<file path="src/rtl/mixcolumns_pipe.sv">
// mixcolumns_pipe: handshaked AES MixColumns / InvMixColumns engine.
// Transforms COLS_PER_CYCLE columns of the 128-bit state per clock.
// A bypass path forwards the state unchanged for the final round.
module mixcolumns_pipe #(
  parameter int unsigned COLS_PER_CYCLE = 4
) (
  input  logic         clk_i,
  input  logic         rst_ni,
  input  logic         valid_i,
  output logic         ready_o,
  input  logic [127:0] text_i,
  input  logic         mode_i,
  input  logic         bypass_i,
  output logic         valid_o,
  input  logic         ready_i,
  output logic [127:0] text_o,
  output logic         busy_o
);

  // Only divisors of four give an integral number of column groups.
  if (!(COLS_PER_CYCLE == 1 || COLS_PER_CYCLE == 2 || COLS_PER_CYCLE == 4)) begin : g_bad_cols
    $error("mixcolumns_pipe: COLS_PER_CYCLE must be 1, 2 or 4");
  end

  // Counter step and the counter value of the final column group.
  localparam logic [1:0] CNT_STEP = 2'(COLS_PER_CYCLE);
  localparam logic [1:0] LAST_CNT = 2'(4 - COLS_PER_CYCLE);

  typedef enum logic [1:0] {
    IDLE = 2'd0,
    BUSY = 2'd1,
    DONE = 2'd2
  } state_t;

  state_t state, state_next;

  // Working state as four 32-bit columns; index 0 is the most significant
  // word, so the packed vector has exactly the text_i/text_o byte order.
  logic [0:3][31:0] st;
  logic [0:3][31:0] st_mixed;
  logic             mode;
  logic [1:0]       cnt;
  logic             accept;

  // GF(2^8) doubling modulo x^8+x^4+x^3+x+1.
  function automatic logic [7:0] xtime(input logic [7:0] b);
    return {b[6:0], 1'b0} ^ (b[7] ? 8'h1B : 8'h00);
  endfunction

  // Multiply by a constant 4-bit coefficient as an XOR of b, 2b, 4b, 8b.
  function automatic logic [7:0] gmul(input logic [7:0] b, input logic [3:0] c);
    logic [7:0] x2, x4, x8;
    x2 = xtime(b);
    x4 = xtime(x2);
    x8 = xtime(x4);
    return (c[0] ? b  : 8'h00) ^ (c[1] ? x2 : 8'h00) ^
           (c[2] ? x4 : 8'h00) ^ (c[3] ? x8 : 8'h00);
  endfunction

  // One column through the forward or inverse MixColumns matrix.
  function automatic logic [31:0] mix_col(input logic [31:0] col, input logic inv);
    logic [7:0] a0, a1, a2, a3;
    logic [7:0] r0, r1, r2, r3;
    a0 = col[31:24];
    a1 = col[23:16];
    a2 = col[15:8];
    a3 = col[7:0];
    if (!inv) begin
      r0 = gmul(a0, 4'h2) ^ gmul(a1, 4'h3) ^ a2 ^ a3;
      r1 = a0 ^ gmul(a1, 4'h2) ^ gmul(a2, 4'h3) ^ a3;
      r2 = a0 ^ a1 ^ gmul(a2, 4'h2) ^ gmul(a3, 4'h3);
      r3 = gmul(a0, 4'h3) ^ a1 ^ a2 ^ gmul(a3, 4'h2);
    end else begin
      r0 = gmul(a0, 4'hE) ^ gmul(a1, 4'hB) ^ gmul(a2, 4'hD) ^ gmul(a3, 4'h9);
      r1 = gmul(a0, 4'h9) ^ gmul(a1, 4'hE) ^ gmul(a2, 4'hB) ^ gmul(a3, 4'hD);
      r2 = gmul(a0, 4'hD) ^ gmul(a1, 4'h9) ^ gmul(a2, 4'hE) ^ gmul(a3, 4'hB);
      r3 = gmul(a0, 4'hB) ^ gmul(a1, 4'hD) ^ gmul(a2, 4'h9) ^ gmul(a3, 4'hE);
    end
    return {r0, r1, r2, r3};
  endfunction

  // State register.
  always_ff @(posedge clk_i or negedge rst_ni) begin
    if (!rst_ni) begin
      state <= IDLE;
    end else begin
      state <= state_next;
    end
  end

  // Next-state and handshake decode; DONE may hand off straight into a new job.
  always_comb begin
    state_next = state;
    ready_o    = 1'b0;
    valid_o    = 1'b0;
    busy_o     = 1'b0;
    unique case (state)
      IDLE: begin
        ready_o = 1'b1;
        if (valid_i) begin
          state_next = bypass_i ? DONE : BUSY;
        end
      end
      BUSY: begin
        busy_o = 1'b1;
        if (cnt == LAST_CNT) begin
          state_next = DONE;
        end
      end
      DONE: begin
        busy_o  = 1'b1;
        valid_o = 1'b1;
        ready_o = ready_i;
        if (ready_i) begin
          if (valid_i) begin
            state_next = bypass_i ? DONE : BUSY;
          end else begin
            state_next = IDLE;
          end
        end
      end
      default: state_next = IDLE;
    endcase
    accept = valid_i && ready_o;
  end

  // Transform the current column group; other columns pass through.
  always_comb begin
    st_mixed = st;
    for (int unsigned j = 0; j < COLS_PER_CYCLE; j++) begin
      st_mixed[cnt + 2'(j)] = mix_col(st[cnt + 2'(j)], mode);
    end
  end

  // Working register, latched mode and column counter.
  always_ff @(posedge clk_i or negedge rst_ni) begin
    if (!rst_ni) begin
      st   <= '0;
      mode <= 1'b0;
      cnt  <= '0;
    end else if (accept) begin
      st   <= text_i;
      mode <= mode_i;
      cnt  <= '0;
    end else if (state == BUSY) begin
      st  <= st_mixed;
      cnt <= (cnt == LAST_CNT) ? '0 : cnt + CNT_STEP;
    end
  end

  assign text_o = st;

endmodule

</file>
<file path="config.mk">
export PLATFORM = ihp-sg13g2
export DESIGN_NAME = mixcolumns_pipe
export DESIGN_NICKNAME = d
export VERILOG_FILES = /design/src/rtl/mixcolumns_pipe.sv
export SDC_FILE = /design/constraint.sdc
export NUM_CORES = 1
export LEC_CHECK = 0
export ABC_CLOCK_PERIOD_IN_PS = 2000
export BUFFER_PORTS_ARGS = -buffer_cell sg13g2_buf_2
export CAP_MARGIN = 15
export CORE_MARGIN = 30
export CORE_UTILIZATION = 60
export CTS_CLUSTER_SIZE = 6
export DETAILED_ROUTE_END_ITERATION = 16
export PLACE_DENSITY = 0.83
export SYNTH_ARGS = -nofsm -noshare
export SYNTH_HDL_FRONTEND = slang
export SYNTH_SLANG_ARGS = --single-unit
export TNS_END_PERCENT = 5
</file>
<file path="constraint.sdc">
create_clock -name clk_i -period 2 [get_ports clk_i]
set_input_delay 0 -clock clk_i [delete_from_list [all_inputs] [get_ports clk_i]]
set_output_delay 0 -clock clk_i [all_outputs]
set_load 0.05 [all_outputs]
</file>
Yosys cells after proc, flatten, opt, wreduce, memory -nomap -nowiden
Cells that the tools add are included.
{"block": "word_totals", "regBits": 133, "latchBits": 0, "ram_bits": 0, "rom_bits": 0, "in_bits": 134, "out_inout_bits": 131, "word_cells": 397, "memories": 0}
{"block": "classes", "add_sub_neg": 3, "n_mul": 0, "div_mod_pow": 0, "magnitude_cmp": 8, "n_eq_ne": 5, "shift": 0, "muxes": 102, "bitwise": 260, "reduce_logical": 12}
{"operator": "8-bit bitwise XOR", "count": 224}
{"operator": "128-bit bitwise mux", "count": 4}
{"operator": "32-bit 2-to-1 mux", "count": 12}
{"operator": "32-bit binary-select mux with 2-bit select", "count": 4}
{"operator": "32-bit demux with 2-bit select", "count": 4}
{"operator": "128-bit 2-to-1 mux", "count": 2}
{"operator": "8-bit by 5-bit bitwise XOR with 8-bit output", "count": 32}
{"operator": "5-bit 2-to-1 mux", "count": 48}
{"operator": "8-bit 2-to-1 mux", "count": 16}
{"operator": "2-bit 2-to-1 mux", "count": 8}
{"operator": "3-bit greater-or-equal comparator (second input constant)", "count": 4}
{"operator": "3-bit by 1-bit < comparator with 1-bit output (second input constant)", "count": 4}
{"operator": "2-bit NOT with 3-bit output", "count": 4}
{"operator": "2-bit one-hot mux with 3 select lines", "count": 1}
{"operator": "1-bit logical AND", "count": 5}
{"operator": "2-bit adder (second input constant)", "count": 2}
{"operator": "2-bit zero test", "count": 2}
{"operator": "2-bit inequality test (second input constant)", "count": 2}
{"operator": "2-bit nonzero test", "count": 2}
{"operator": "3-bit AND reduction", "count": 1}
{"operator": "2-bit by 1-bit adder with 2-bit output (second input constant)", "count": 1}
{"operator": "2-bit by 1-bit equality test with 1-bit output (second input constant)", "count": 1}
{"operator": "2-bit equality test (second input constant)", "count": 1}
{"operator": "1-bit 2-to-1 mux", "count": 2}
{"operator": "other kinds (4)", "count": 4}

Depth between registers and ports, before layout
Gate-level depths: netlist (run 1).
{"block": "logic_depth", "depth_word": 21, "ltp_mapped": 11, "ltp_nobuf": 8}

Worst setup path after synthesis (run 1)
Ideal clock, no wire load.
{"block": "synth_path", "path_kind": "reg2reg", "from": "reg st (netlist bit text_o[23])", "to": "reg st (netlist bit text_o[5])", "setup_time_ns": 0.139, "arrival_ns": 1.544, "required_ns": 1.861, "slack_ns": 0.317, "path_stages_with_launch": 11, "n_path_buf": 2, "period_less_slack_ns": 1.683, "path_cell_list": "dfrbpq_1 -> buf_8 -> xnor2_1 -> buf_2 -> xnor2_1 -> xnor2_1 -> xnor2_1 -> xnor2_1 -> nand2_1 -> xor2_1 -> a221oi_1"}
{"block": "synth_between", "elab_chain_len": 18, "word_cells_on_any_way": 58, "classes_between": "mux: 26; bitwise: 32"}
{"element": "from (decl)", "line": "39", "rtl": "logic [0:3][31:0] st;"}
{"element": "from (signal assigned)", "line": "142", "rtl": "st <= text_i;"}
{"element": "from (signal assigned)", "line": "146", "rtl": "st <= st_mixed;"}
{"element": "32-bit binary-select mux with 2-bit select", "line": "131", "rtl": "st_mixed[cnt + 2'(j)] = mix_col(st[cnt + 2'(j)], mode);"}
{"element": "32-bit 2-to-1 mux (not written as such) (2 in a row)", "line": "131"}
{"element": "5-bit 2-to-1 mux", "line": "47", "rtl": "return {b[6:0], 1'b0} ^ (b[7] ? 8'h1B : 8'h00);"}
{"element": "8-bit by 5-bit bitwise XOR with 8-bit output (2 in a row)", "line": "47"}
{"element": "8-bit bitwise XOR / 8-bit by 5-bit bitwise XOR with 8-bit output (equally long branches)", "line": "56, 47"}
{"element": "8-bit bitwise XOR", "line": "57", "rtl": "(c[2] ? x4 : 8'h00) ^ (c[3] ? x8 : 8'h00);"}
{"element": "8-bit bitwise XOR (3 in a row)", "line": "77", "rtl": "r3 = gmul(a0, 4'hB) ^ gmul(a1, 4'hD) ^ gmul(a2, 4'h9) ^ gmul(a3, 4'hE);"}
{"element": "8-bit 2-to-1 mux", "line": "68", "rtl": "if (!inv) begin"}
{"element": "128-bit bitwise mux (3 in a row)", "line": "131"}
{"element": "128-bit bitwise mux (*)", "line": "131"}
{"element": "128-bit 2-to-1 mux (*)", "line": "145", "rtl": "end else if (state == BUSY) begin"}
{"element": "128-bit 2-to-1 mux (*)", "line": "141", "rtl": "end else if (accept) begin"}
Mark *: on every way between the ends. The rest lies on a longest branch, timed or not. The select of a mux whose other input is x is not followed.
A chain may end at the register's enable or synchronous reset.

Final worst setup path (run 1)
{"block": "layout_path", "from": "reg st (netlist bit text_o[27])", "to": "reg st (netlist bit text_o[14])"}
{"block": "layout_between", "elab_chain_len": 17, "word_cells_on_any_way": 50, "classes_between": "mux: 22; bitwise: 28"}
{"element": "32-bit binary-select mux with 2-bit select", "line": "131"}
{"element": "32-bit 2-to-1 mux (not written as such) (2 in a row)", "line": "131"}
{"element": "8-bit by 5-bit bitwise XOR with 8-bit output (3 in a row)", "line": "47"}
{"element": "8-bit bitwise XOR", "line": "57"}
{"element": "8-bit bitwise XOR (3 in a row)", "line": "76", "rtl": "r2 = gmul(a0, 4'hD) ^ gmul(a1, 4'h9) ^ gmul(a2, 4'hE) ^ gmul(a3, 4'hB);"}
{"element": "8-bit 2-to-1 mux", "line": "68"}
{"element": "128-bit bitwise mux (3 in a row)", "line": "131"}
{"element": "128-bit bitwise mux (*)", "line": "131"}
{"element": "128-bit 2-to-1 mux (*)", "line": "145"}
{"element": "128-bit 2-to-1 mux (*)", "line": "141"}
Marked as above.

==> summary.txt, run 1 <==
STA
  – Worst-margin pin slew: 466 ps
  – FMAX: 521 MHz
  – Fin. max-slew vios: 0
  – Slew margin rel.: 81.4%
  – Hold Vio Cnt, Final: 0
  – Number of setup violations in the final report: 0
  – Final worst slack: 79.4 ps
  – Clock period minus worst slack: 1920 ps
  – Clk_skew: 14.7 ps
  – Final period utilization: 96.0%
  – Max-fanout violation count: 1
  – RSZ-0062 raised after global routing: yes

Worst setup path
  – Crit path DAT: 2170 ps
  – Cell depth of the worst setup path: 8
  – CP most frequent cell: xnor2_1
  – CP Capture Point: text_o[14]
  – CP bufs+invs: 0
  – Max incr delay on CP: 350 ps
  – CP Max Fanout: 5
  – Register-to-register setup slack: 80 ps
  – Crit path from: text_o[27]
  – Cells along the critical path: xnor2_1 -> xnor2_1 -> xnor2_1 -> xnor2_1 -> nand2_1 -> xnor2_1 -> a21oi_1 -> a21o_1
  – Slowest cell on the critical path: xnor2_1
  – Top cell family by delay on the critical path: XOR/XNOR gates
  – CP Class: register to register
  – Reg2reg end: text_o[14]
  – Data required, critical path: 2250 ps
  – RR Startpoint: text_o[27]
  – Startpoint types: register
  – CP Capture Type: register
  – Reg2Reg Depth: 8

Yosys
  – Syn Nets: 1,971
  – Mean post-synth cell area: 15.0 um2
  – Synth area leader: xnor2_1
  – Post-synth top area share: 43.5%
  – Synth Cell Area: 27,600 um2
  – Synth Register Bits: 131
  – Syn Inst Count: 1,837
  – Synth warn: 1
  – Ranking of synthesized cells by area: xnor2_1 (43%), dfrbpq_1 (23%), xor2_1 (6.9%)
  – Unique cell type count in the Yosys netlist: 29
  – Sequential fraction of the synthesis area: 23.3%

Place
  – Post-DP HPWL: 60,500 um
  – DP Worst Slack: 222 ps
  – PortBufs: 264
  – RePlAce Congestion: 0.584
  – Placed Instance Area: 29,300 um2
  – Inst Count DP: 2,087

Outcome
  – Failing checks: fanout limit
  – Run status: complete, but fails checks

CTS
  – Clk Latency, worst-skew pair: 390 ps
  – Clock transition at the registers of the reported paths: 30 ps
  – Maximum clock path buffer count: 3
  – Root Buffer: buf_8
  – CTS tree: built
  – Clock Sink Count: 131
  – H-tree Lvls: 5
  – CTS Buf Count: 49

Floorplan
  – Die Span Y: 274 um
  – Initial core utilization: 60.8%
  – # IOs: 265
  – Tapcells: 0
  – Die Wd: 274 um
  – Num rows: 56
  – Die area: 75,300 um2
  – Core Area: 45,300 um2

Finish
  – Fraction of layout cells with a size suffix above 1: 14.5%
  – Final Non-Filler Cells: 2,279
  – Antenna Cells: 0
  – Fin area: 33,100 um2
  – Area delta synth->final: 19.9%
  – Final net count: 2,412

Route
  – Avg Vias per Cell: 6.56
  – Total Wirelength: 81,600 um
  – Avg WL per Cell: 35.8 um
  – Drt drc: 0
  – Final ANT Viol Nets: 0
  – WL Metal3: 33,100 um
  – Metal2 WL: 39,500 um
  – Vias post-DR: 14.9k
  – DR WL Metal4: 8860 um
  – 1st-iter DRT viols: 1,276
  – TritonRoute pass-1 iters: 5

Global routing
  – Vias in the first global route: 14.5k
  – GRT Resource Usage Total: 13.8%
  – Initial antenna violation count: 0
  – First-pass GRT wire length: 119,000 um
  – Grt total ovfl: 0
  – Largest net degree at the start of global routing: 17

Flow run
  – Max Cap Viol: 0

Hold path
  – Hold path startpoint: ready_i
  – Worst Hold Class: input port to register
cell usage after synthesis:
| cell type | n |
|---|---|
| a21o_1 | 18 |
| a21oi_1 | 87 |
| a221oi_1 | 22 |
| a22oi_1 | 39 |
| and2_1 | 9 |
| and3_1 | 7 |
| and4_1 | 1 |
| buf_1 | 114 |
| buf_16 | 4 |
| buf_2 | 67 |
| buf_4 | 11 |
| buf_8 | 15 |
| dfrbpq_1 | 131 |
| inv_1 | 12 |
| mux2_1 | 24 |
| nand2_1 | 71 |
| nand2_2 | 2 |
| nand2b_1 | 26 |
| nand3_1 | 4 |
| nand3b_1 | 5 |
| nor2_1 | 66 |
| nor2b_1 | 7 |
| nor3_1 | 7 |
| nor3_2 | 1 |
| nor4_1 | 2 |
| o21ai_1 | 126 |
| or3_1 | 1 |
| xnor2_1 | 826 |
| xor2_1 | 132 |
stage by stage:
stage                     util, %  TNS (ps)  hold WS [ps]
after floorplan                 -         0          55.9
after global placement       64.7         0           145
after detailed placement     64.7         0           155
after CTS                    72.8         0          87.3
after global routing         72.9    -0.493          92.6
final                        72.9         0           120
registers in the layout, indices dropped and copies added (netlist names):
name and flops:
state 2, text_o 128, mode 1
placed cells by master (no fill, tap or decap), drive strengths merged, types with 2 or more instances in the layout:
| cell | n |
|---|---|
| xnor2 | 826 |
| buf | 516 |
| dlygate4sd3 | 134 |
| xor2 | 132 |
| dfrbpq | 131 |
| o21ai | 126 |
| a21oi | 87 |
| nand2 | 73 |
| nor2 | 66 |
| a22oi | 39 |
| nand2b | 26 |
| mux2 | 24 |
| a221oi | 22 |
| a21o | 18 |
| inv | 15 |
| and2 | 9 |
| nor3 | 8 |
| nor2b | 7 |
| and3 | 7 |
| nand3b | 5 |
| nand3 | 4 |
| nor4 | 2 |
cell type report:
class / count / area [um2]
fill: 1887 / 12300
timing repair buffer: 601 / 6090
clock buffer: 49 / 1500
clock inverter: 3 / 16.3
inverter: 12 / 65.3
multi-input combinational: 1483 / 19000
sequential: 131 / 6420
worst min-delay path by stage:
stage	to	slack, ps	cells past startpoint
2_1_floorplan	state[0]	60	1
5_1_grt	text_o[115]	90	6
6_report	text_o[115]	120	6
4_1_cts	text_o[115]	90	6
3_3_place_gp	state[0]	140	2
3_5_place_dp	state[0]	150	2
what timing repair did:
action                                 4_1_cts  5_1_grt
setup buffers                                0        6
gates resized for setup                      0        0
setup endpoints to repair                    0        4
endpoints found under the hold margin      134        0
hold buffers                               134        0
routing by layer:
layer	vias up	share of wire (%)	GRT usage, %
Metal1	6799	-	-
Metal2	7109	48	35.2
Metal3	1003	41	19.8
Metal4	30	11	2.10
Metal5	-	0.20	0
worst min-delay path: stages:
cell	delay [ps]
buf_2	80
nor2b_1	70
nand2b_1	90
a22oi_1	80
nand3b_1	90
o21ai_1	40
cell families after synthesis:
kind of cell | Yosys count | synth area share, %
xor gates and xnor gates | 958 | 50.4
AOI/OAI and AO/OA | 292 | 10.5
buffers and inverters | 223 | 7.96
and+or+nand+nor | 209 | 6.22
DFF | 131 | 23.3
muxes | 24 | 1.58
Power of run 1 is not shown: default switching activity piles up to over one toggle a cycle in this logic, so the estimate is an artifact.
==> run 2, diff against run 1 <==
Settings changed: CORE_MARGIN 30 to 17.
==> summary.txt, run 2 (synthesized netlist as in run 1, its figures left out) <==
Outcome
  – Run status: complete, but fails checks
  – Failing checks: fanout limit

STA
  – Clk_skew: 18.8 ps
  – Slew margin rel.: 81.7%
  – Setup TNS: 0 ps
  – FMAX: 529 MHz
  – Clock period minus worst slack: 1890 ps
  – Max-fanout violation count: 1
  – Hold Vio Cnt, Final: 0
  – Number of setup violations in the final report: 0
  – Final period utilization: 94.5%
  – RSZ-0062 raised after global routing: no
  – Fin. max-slew vios: 0
  – Final worst slack: 109 ps
  – Worst-margin pin slew: 459 ps

Route
  – Vias post-DR: 14.8k
  – 1st-iter DRT viols: 1,407
  – Avg Vias per Cell: 6.54
  – Final ANT Viol Nets: 0
  – Metal2 WL: 38,000 um
  – Drt drc: 0
  – Total Wirelength: 77,400 um
  – Avg WL per Cell: 34.1 um
  – TritonRoute pass-1 iters: 5
  – DR WL Metal4: 7900 um
  – WL Metal3: 31,400 um

Worst setup path
  – Max incr delay on CP: 310 ps
  – CP Max Fanout: 7
  – Reg2Reg Depth: 8
  – Crit path DAT: 2130 ps
  – RR Startpoint: text_o[13]
  – Register-to-register setup slack: 110 ps
  – CP Capture Type: register
  – Startpoint types: register
  – Data required, critical path: 2240 ps
  – CP most frequent cell: xnor2_1
  – Reg2reg end: text_o[27]
  – CP Capture Point: text_o[27]
  – Slowest cell on the critical path: dfrbpq_1
  – Cells along the critical path: xnor2_1 -> xnor2_1 -> xnor2_1 -> xor2_1 -> xor2_1 -> nand2_1 -> xnor2_1 -> a21oi_1
  – Crit path from: text_o[13]
  – CP Class: register to register

Finish
  – Antenna Cells: 0
  – # fillers: 1,923
  – Multi-input gate area: 19,000 um2
  – Fraction of layout cells with a size suffix above 1: 14.6%
  – Final Non-Filler Cells: 2,271
  – Area delta synth->final: 19.7%
  – Final core occ: 72.8%
  – Final net count: 2,404
  – Sequential cell area: 6420 um2
  – Most frequent cells in the layout: xnor2_1 (826), buf_2 (277), buf_1 (182)
  – Commonest non-fill, non-tap cell in the layout: xnor2_1
  – Max reg flops: 128

Place
  – Post-DP HPWL: 57,200 um
  – DP Worst Slack: 212 ps
  – Inst Count DP: 2,080
  – PortBufs: 264
  – RePlAce Congestion: 0.579

CTS
  – CTS tree: built
  – Clk Latency, worst-skew pair: 380 ps
  – Clock transition at the registers of the reported paths: 30 ps
  – H-tree Lvls: 5
  – Maximum clock path buffer count: 3
  – CTS Buf Count: 49
  – Clock Sink Count: 131
  – Root Buffer: buf_8

Hold path
  – Worst Hold Class: input port to register
  – Hold path cells: 6

Global routing
  – Gr busiest metal: Metal2
  – GRT Resource Usage Total: 16.3%
  – Metal4 GRT Util: 2.39%
  – GRT Metal2 Usage: 41.5%
  – Largest net degree at the start of global routing: 17
  – Initial antenna violation count: 0
  – First-pass GRT wire length: 115,000 um
  – Vias in the first global route: 14.6k
  – Metal3 Use GR: 23.5%
  – Grt total ovfl: 0

Floorplan
  – Die Wd: 248 um
  – Die Span Y: 248 um
  – Num rows: 56
  – # IOs: 265
  – Initial core utilization: 60.8%
  – Tapcells: 0
  – Die area: 61,700 um2
  – Core Area: 45,300 um2

Flow run
  – Max Cap Viol: 0
run 2: final cells by class:
class,instances,area share (%)
Clock buffer,49,4.56
Clock inverter,3,0.0495
Inverter,12,0.198
Timing Repair Buffer,593,18.3
Sequential cell,131,19.4
Multi-Input combinational cell,1483,57.5
run 2: critical path, delay by kind of cell, from the launching register on:
kind	cells	cell delay (ps)
compound gates	1	140
xor+xnor	6	1180
flops	1	310
simple gates	1	120
run 2: per-stage QoR:
step	hold slack [ps]	area (um2)
6_report	95.8	33000
3_5_place_dp	150	29300
2_1_floorplan	55.9	27600
3_3_place_gp	149	29300
4_1_cts	55.9	32900
5_1_grt	88.2	33000
run 2: worst min path at each step:
stage / startpoint / endpoint
2_1_floorplan: bypass_i / state[0]
3_3_place_gp: bypass_i / state[0]
3_5_place_dp: bypass_i / state[0]
4_1_cts: ready_i / text_o[115]
5_1_grt: ready_i / text_o[115]
6_report: ready_i / text_o[115]
run 2: routing by layer:
metal / vias to the layer above / part of all wire, %
Metal1: 6785 / -
Metal2: 7078 / 49
Metal3: 969 / 41
Metal4: 15 / 10
Metal5: - / 0.20
run 2: what timing repair did:
action                                  CTS  global route
setup buffers                             0             6
resized for setup                         0             1
hold endpoints to repair                133             0
hold buffers                            133             0
endpoints found under the setup margin    0            13
Power of run 2 is left out for the same reason.
==> run 3, diff against run 2 <==
Settings changed: ABC_CLOCK_PERIOD_IN_PS 2000 to 2100, BUFFER_PORTS_ARGS -buffer_cell sg13g2_buf_2 to default, CORE_UTILIZATION 60 to 67, DONT_BUFFER_PORTS from default to 1, PLACE_DENSITY 0.83 to 0.84.
Clock period 2 ns to 2.1 ns, I/O delays scaled along.
==> summary.txt, run 3 (synthesized netlist as in run 1, its figures left out) <==
Global routing
  – First-pass GRT wire length: 111,000 um
  – Metal4 GRT Util: 2.35%
  – Grt total ovfl: 0
  – Largest net degree at the start of global routing: 132
  – Gr busiest metal: Metal2
  – Vias in the first global route: 13.7k
  – Initial antenna violation count: 0
  – Metal3 Use GR: 24.9%
  – GRT Metal2 Usage: 45.3%
  – GRT Resource Usage Total: 17.6%

STA
  – FMAX: 508 MHz
  – Setup TNS: 0 ps
  – Number of setup violations in the final report: 0
  – Final period utilization: 93.7%
  – Max-fanout violation count: 2
  – Slew margin rel.: 79.6%
  – Worst-margin pin slew: 512 ps
  – WHS: 42.1 ps
  – Hold Vio Cnt, Final: 0
  – Fin. max-slew vios: 0
  – Clock period minus worst slack: 1970 ps
  – RSZ-0062 raised after global routing: no
  – Clk_skew: 12.9 ps

Place
  – PortBufs: 0
  – Inst Count DP: 1,880
  – Placed Instance Area: 27,300 um2
  – RePlAce Congestion: 0.569
  – Post-DP HPWL: 55,200 um

Worst setup path
  – Top cell family by delay on the critical path: XOR/XNOR gates
  – Reg2reg end: text_o[97]
  – Startpoint types: register
  – Cells along the critical path: xnor2_1 -> xnor2_1 -> buf_2 -> xnor2_1 -> xnor2_1 -> a21oi_1 -> xnor2_1 -> a21oi_1 -> a21o_1 -> dlygate4sd3_1
  – Reg2Reg Depth: 10
  – CP Max Fanout: 6
  – CP most frequent cell: xnor2_1
  – Register-to-register setup slack: 130 ps
  – Crit path DAT: 2220 ps
  – CP Capture Type: register
  – CP bufs+invs: 2
  – RR Startpoint: text_o[125]
  – Max incr delay on CP: 370 ps
  – Data required, critical path: 2350 ps
  – Slowest cell on the critical path: dlygate4sd3_1
  – Crit path from: text_o[125]
  – CP Class: register to register

Finish
  – Fin area: 31,100 um2
  – Fraction of layout cells with a size suffix above 1: 3.04%
  – Area delta synth->final: 13.0%
  – Final Non-Filler Cells: 2,073
  – # fillers: 1,536
  – Most frequent cells in the layout: xnor2_1 (826), buf_1 (247), dlygate4sd3_1 (137)
  – Max reg flops: 128
  – Antenna Cells: 0
  – Final net count: 2,206
  – Commonest non-fill, non-tap cell in the layout: xnor2_1

CTS
  – Clock Sink Count: 131
  – H-tree Lvls: 5
  – Clock transition at the registers of the reported paths: 30 ps
  – Clk Latency, worst-skew pair: 380 ps
  – Root Buffer: buf_8
  – CTS tree: built
  – Maximum clock path buffer count: 3
  – CTS Buf Count: 49

Outcome
  – Run status: complete, but fails checks
  – Failing checks: fanout limit

Route
  – 1st-iter DRT viols: 1,482
  – Avg WL per Cell: 36.8 um
  – Drt drc: 0
  – TritonRoute pass-1 iters: 5
  – Vias post-DR: 14.3k
  – Total Wirelength: 76,400 um
  – Final ANT Viol Nets: 0
  – Avg Vias per Cell: 6.90

Floorplan
  – Core Area: 40,600 um2
  – Die Wd: 237 um
  – Die Span Y: 237 um
  – Initial core utilization: 67.9%
  – Tapcells: 0
  – # IOs: 265
  – Num rows: 53
  – Die area: 56,100 um2

Flow run
  – Max Cap Viol: 0

Hold path
  – Worst Hold Class: input port to register
  – Hold path startpoint: valid_i
  – Hold path cells: 4
  – End of the worst hold path: text_o[115]
==> run 3: cell type report <==
type | instances | area, um2 | share of cell area (%)
inverter | 12 | 65.3 | 0.210
timing repair buffer | 395 | 4180 | 13.4
multi-input combinational | 1483 | 19000 | 60.9
clock inverter | 3 | 16.3 | 0.0524
sequential | 131 | 6420 | 20.6
clock buffer | 49 | 1500 | 4.83
==> run 3: worst max-delay path by stage <==
stage / slack (ps) / cells after the start / end
3_5_place_dp: 330 / 8 / text_o[119]
6_report: 130 / 10 / text_o[97]
5_1_grt: 50 / 10 / text_o[97]
3_3_place_gp: 380 / 6 / text_o[35]
2_1_floorplan: 420 / 10 / text_o[5]
4_1_cts: 70 / 9 / text_o[97]
==> run 3: per-stage QoR <==
step / utilization [%] / setup WS (ps)
2_1_floorplan: - / 417
3_3_place_gp: 67.3 / 376
5_1_grt: 76.7 / 50.4
3_5_place_dp: 67.3 / 328
6_report: 76.7 / 132
4_1_cts: 76.5 / 67.5
==> run 3: timing repair <==
item                                    in CTS  in global routing
endpoints found under the hold margin      262                131
endpoints found under the setup margin       0                  1
resized for setup                            0                  0
hold buffers                               136                  2
setup buffers                                0                  3
==> run 3: worst register-to-register path, stage by stage, from the launching register on <==
cell	delay [ps]
dfrbpq_1	290
xnor2_1	240
xnor2_1	140
buf_2	130
xnor2_1	160
xnor2_1	140
a21oi_1	100
xnor2_1	90
a21oi_1	80
a21o_1	110
dlygate4sd3_1	370
==> run 3: per-layer routing <==
layer / routed length [um] / up-vias
Metal5: 117 / -
Metal4: 8240 / 14
Metal3: 31000 / 1016
Metal2: 37000 / 6879
Metal1: - / 6386
Power of run 3 is left out for the same reason.
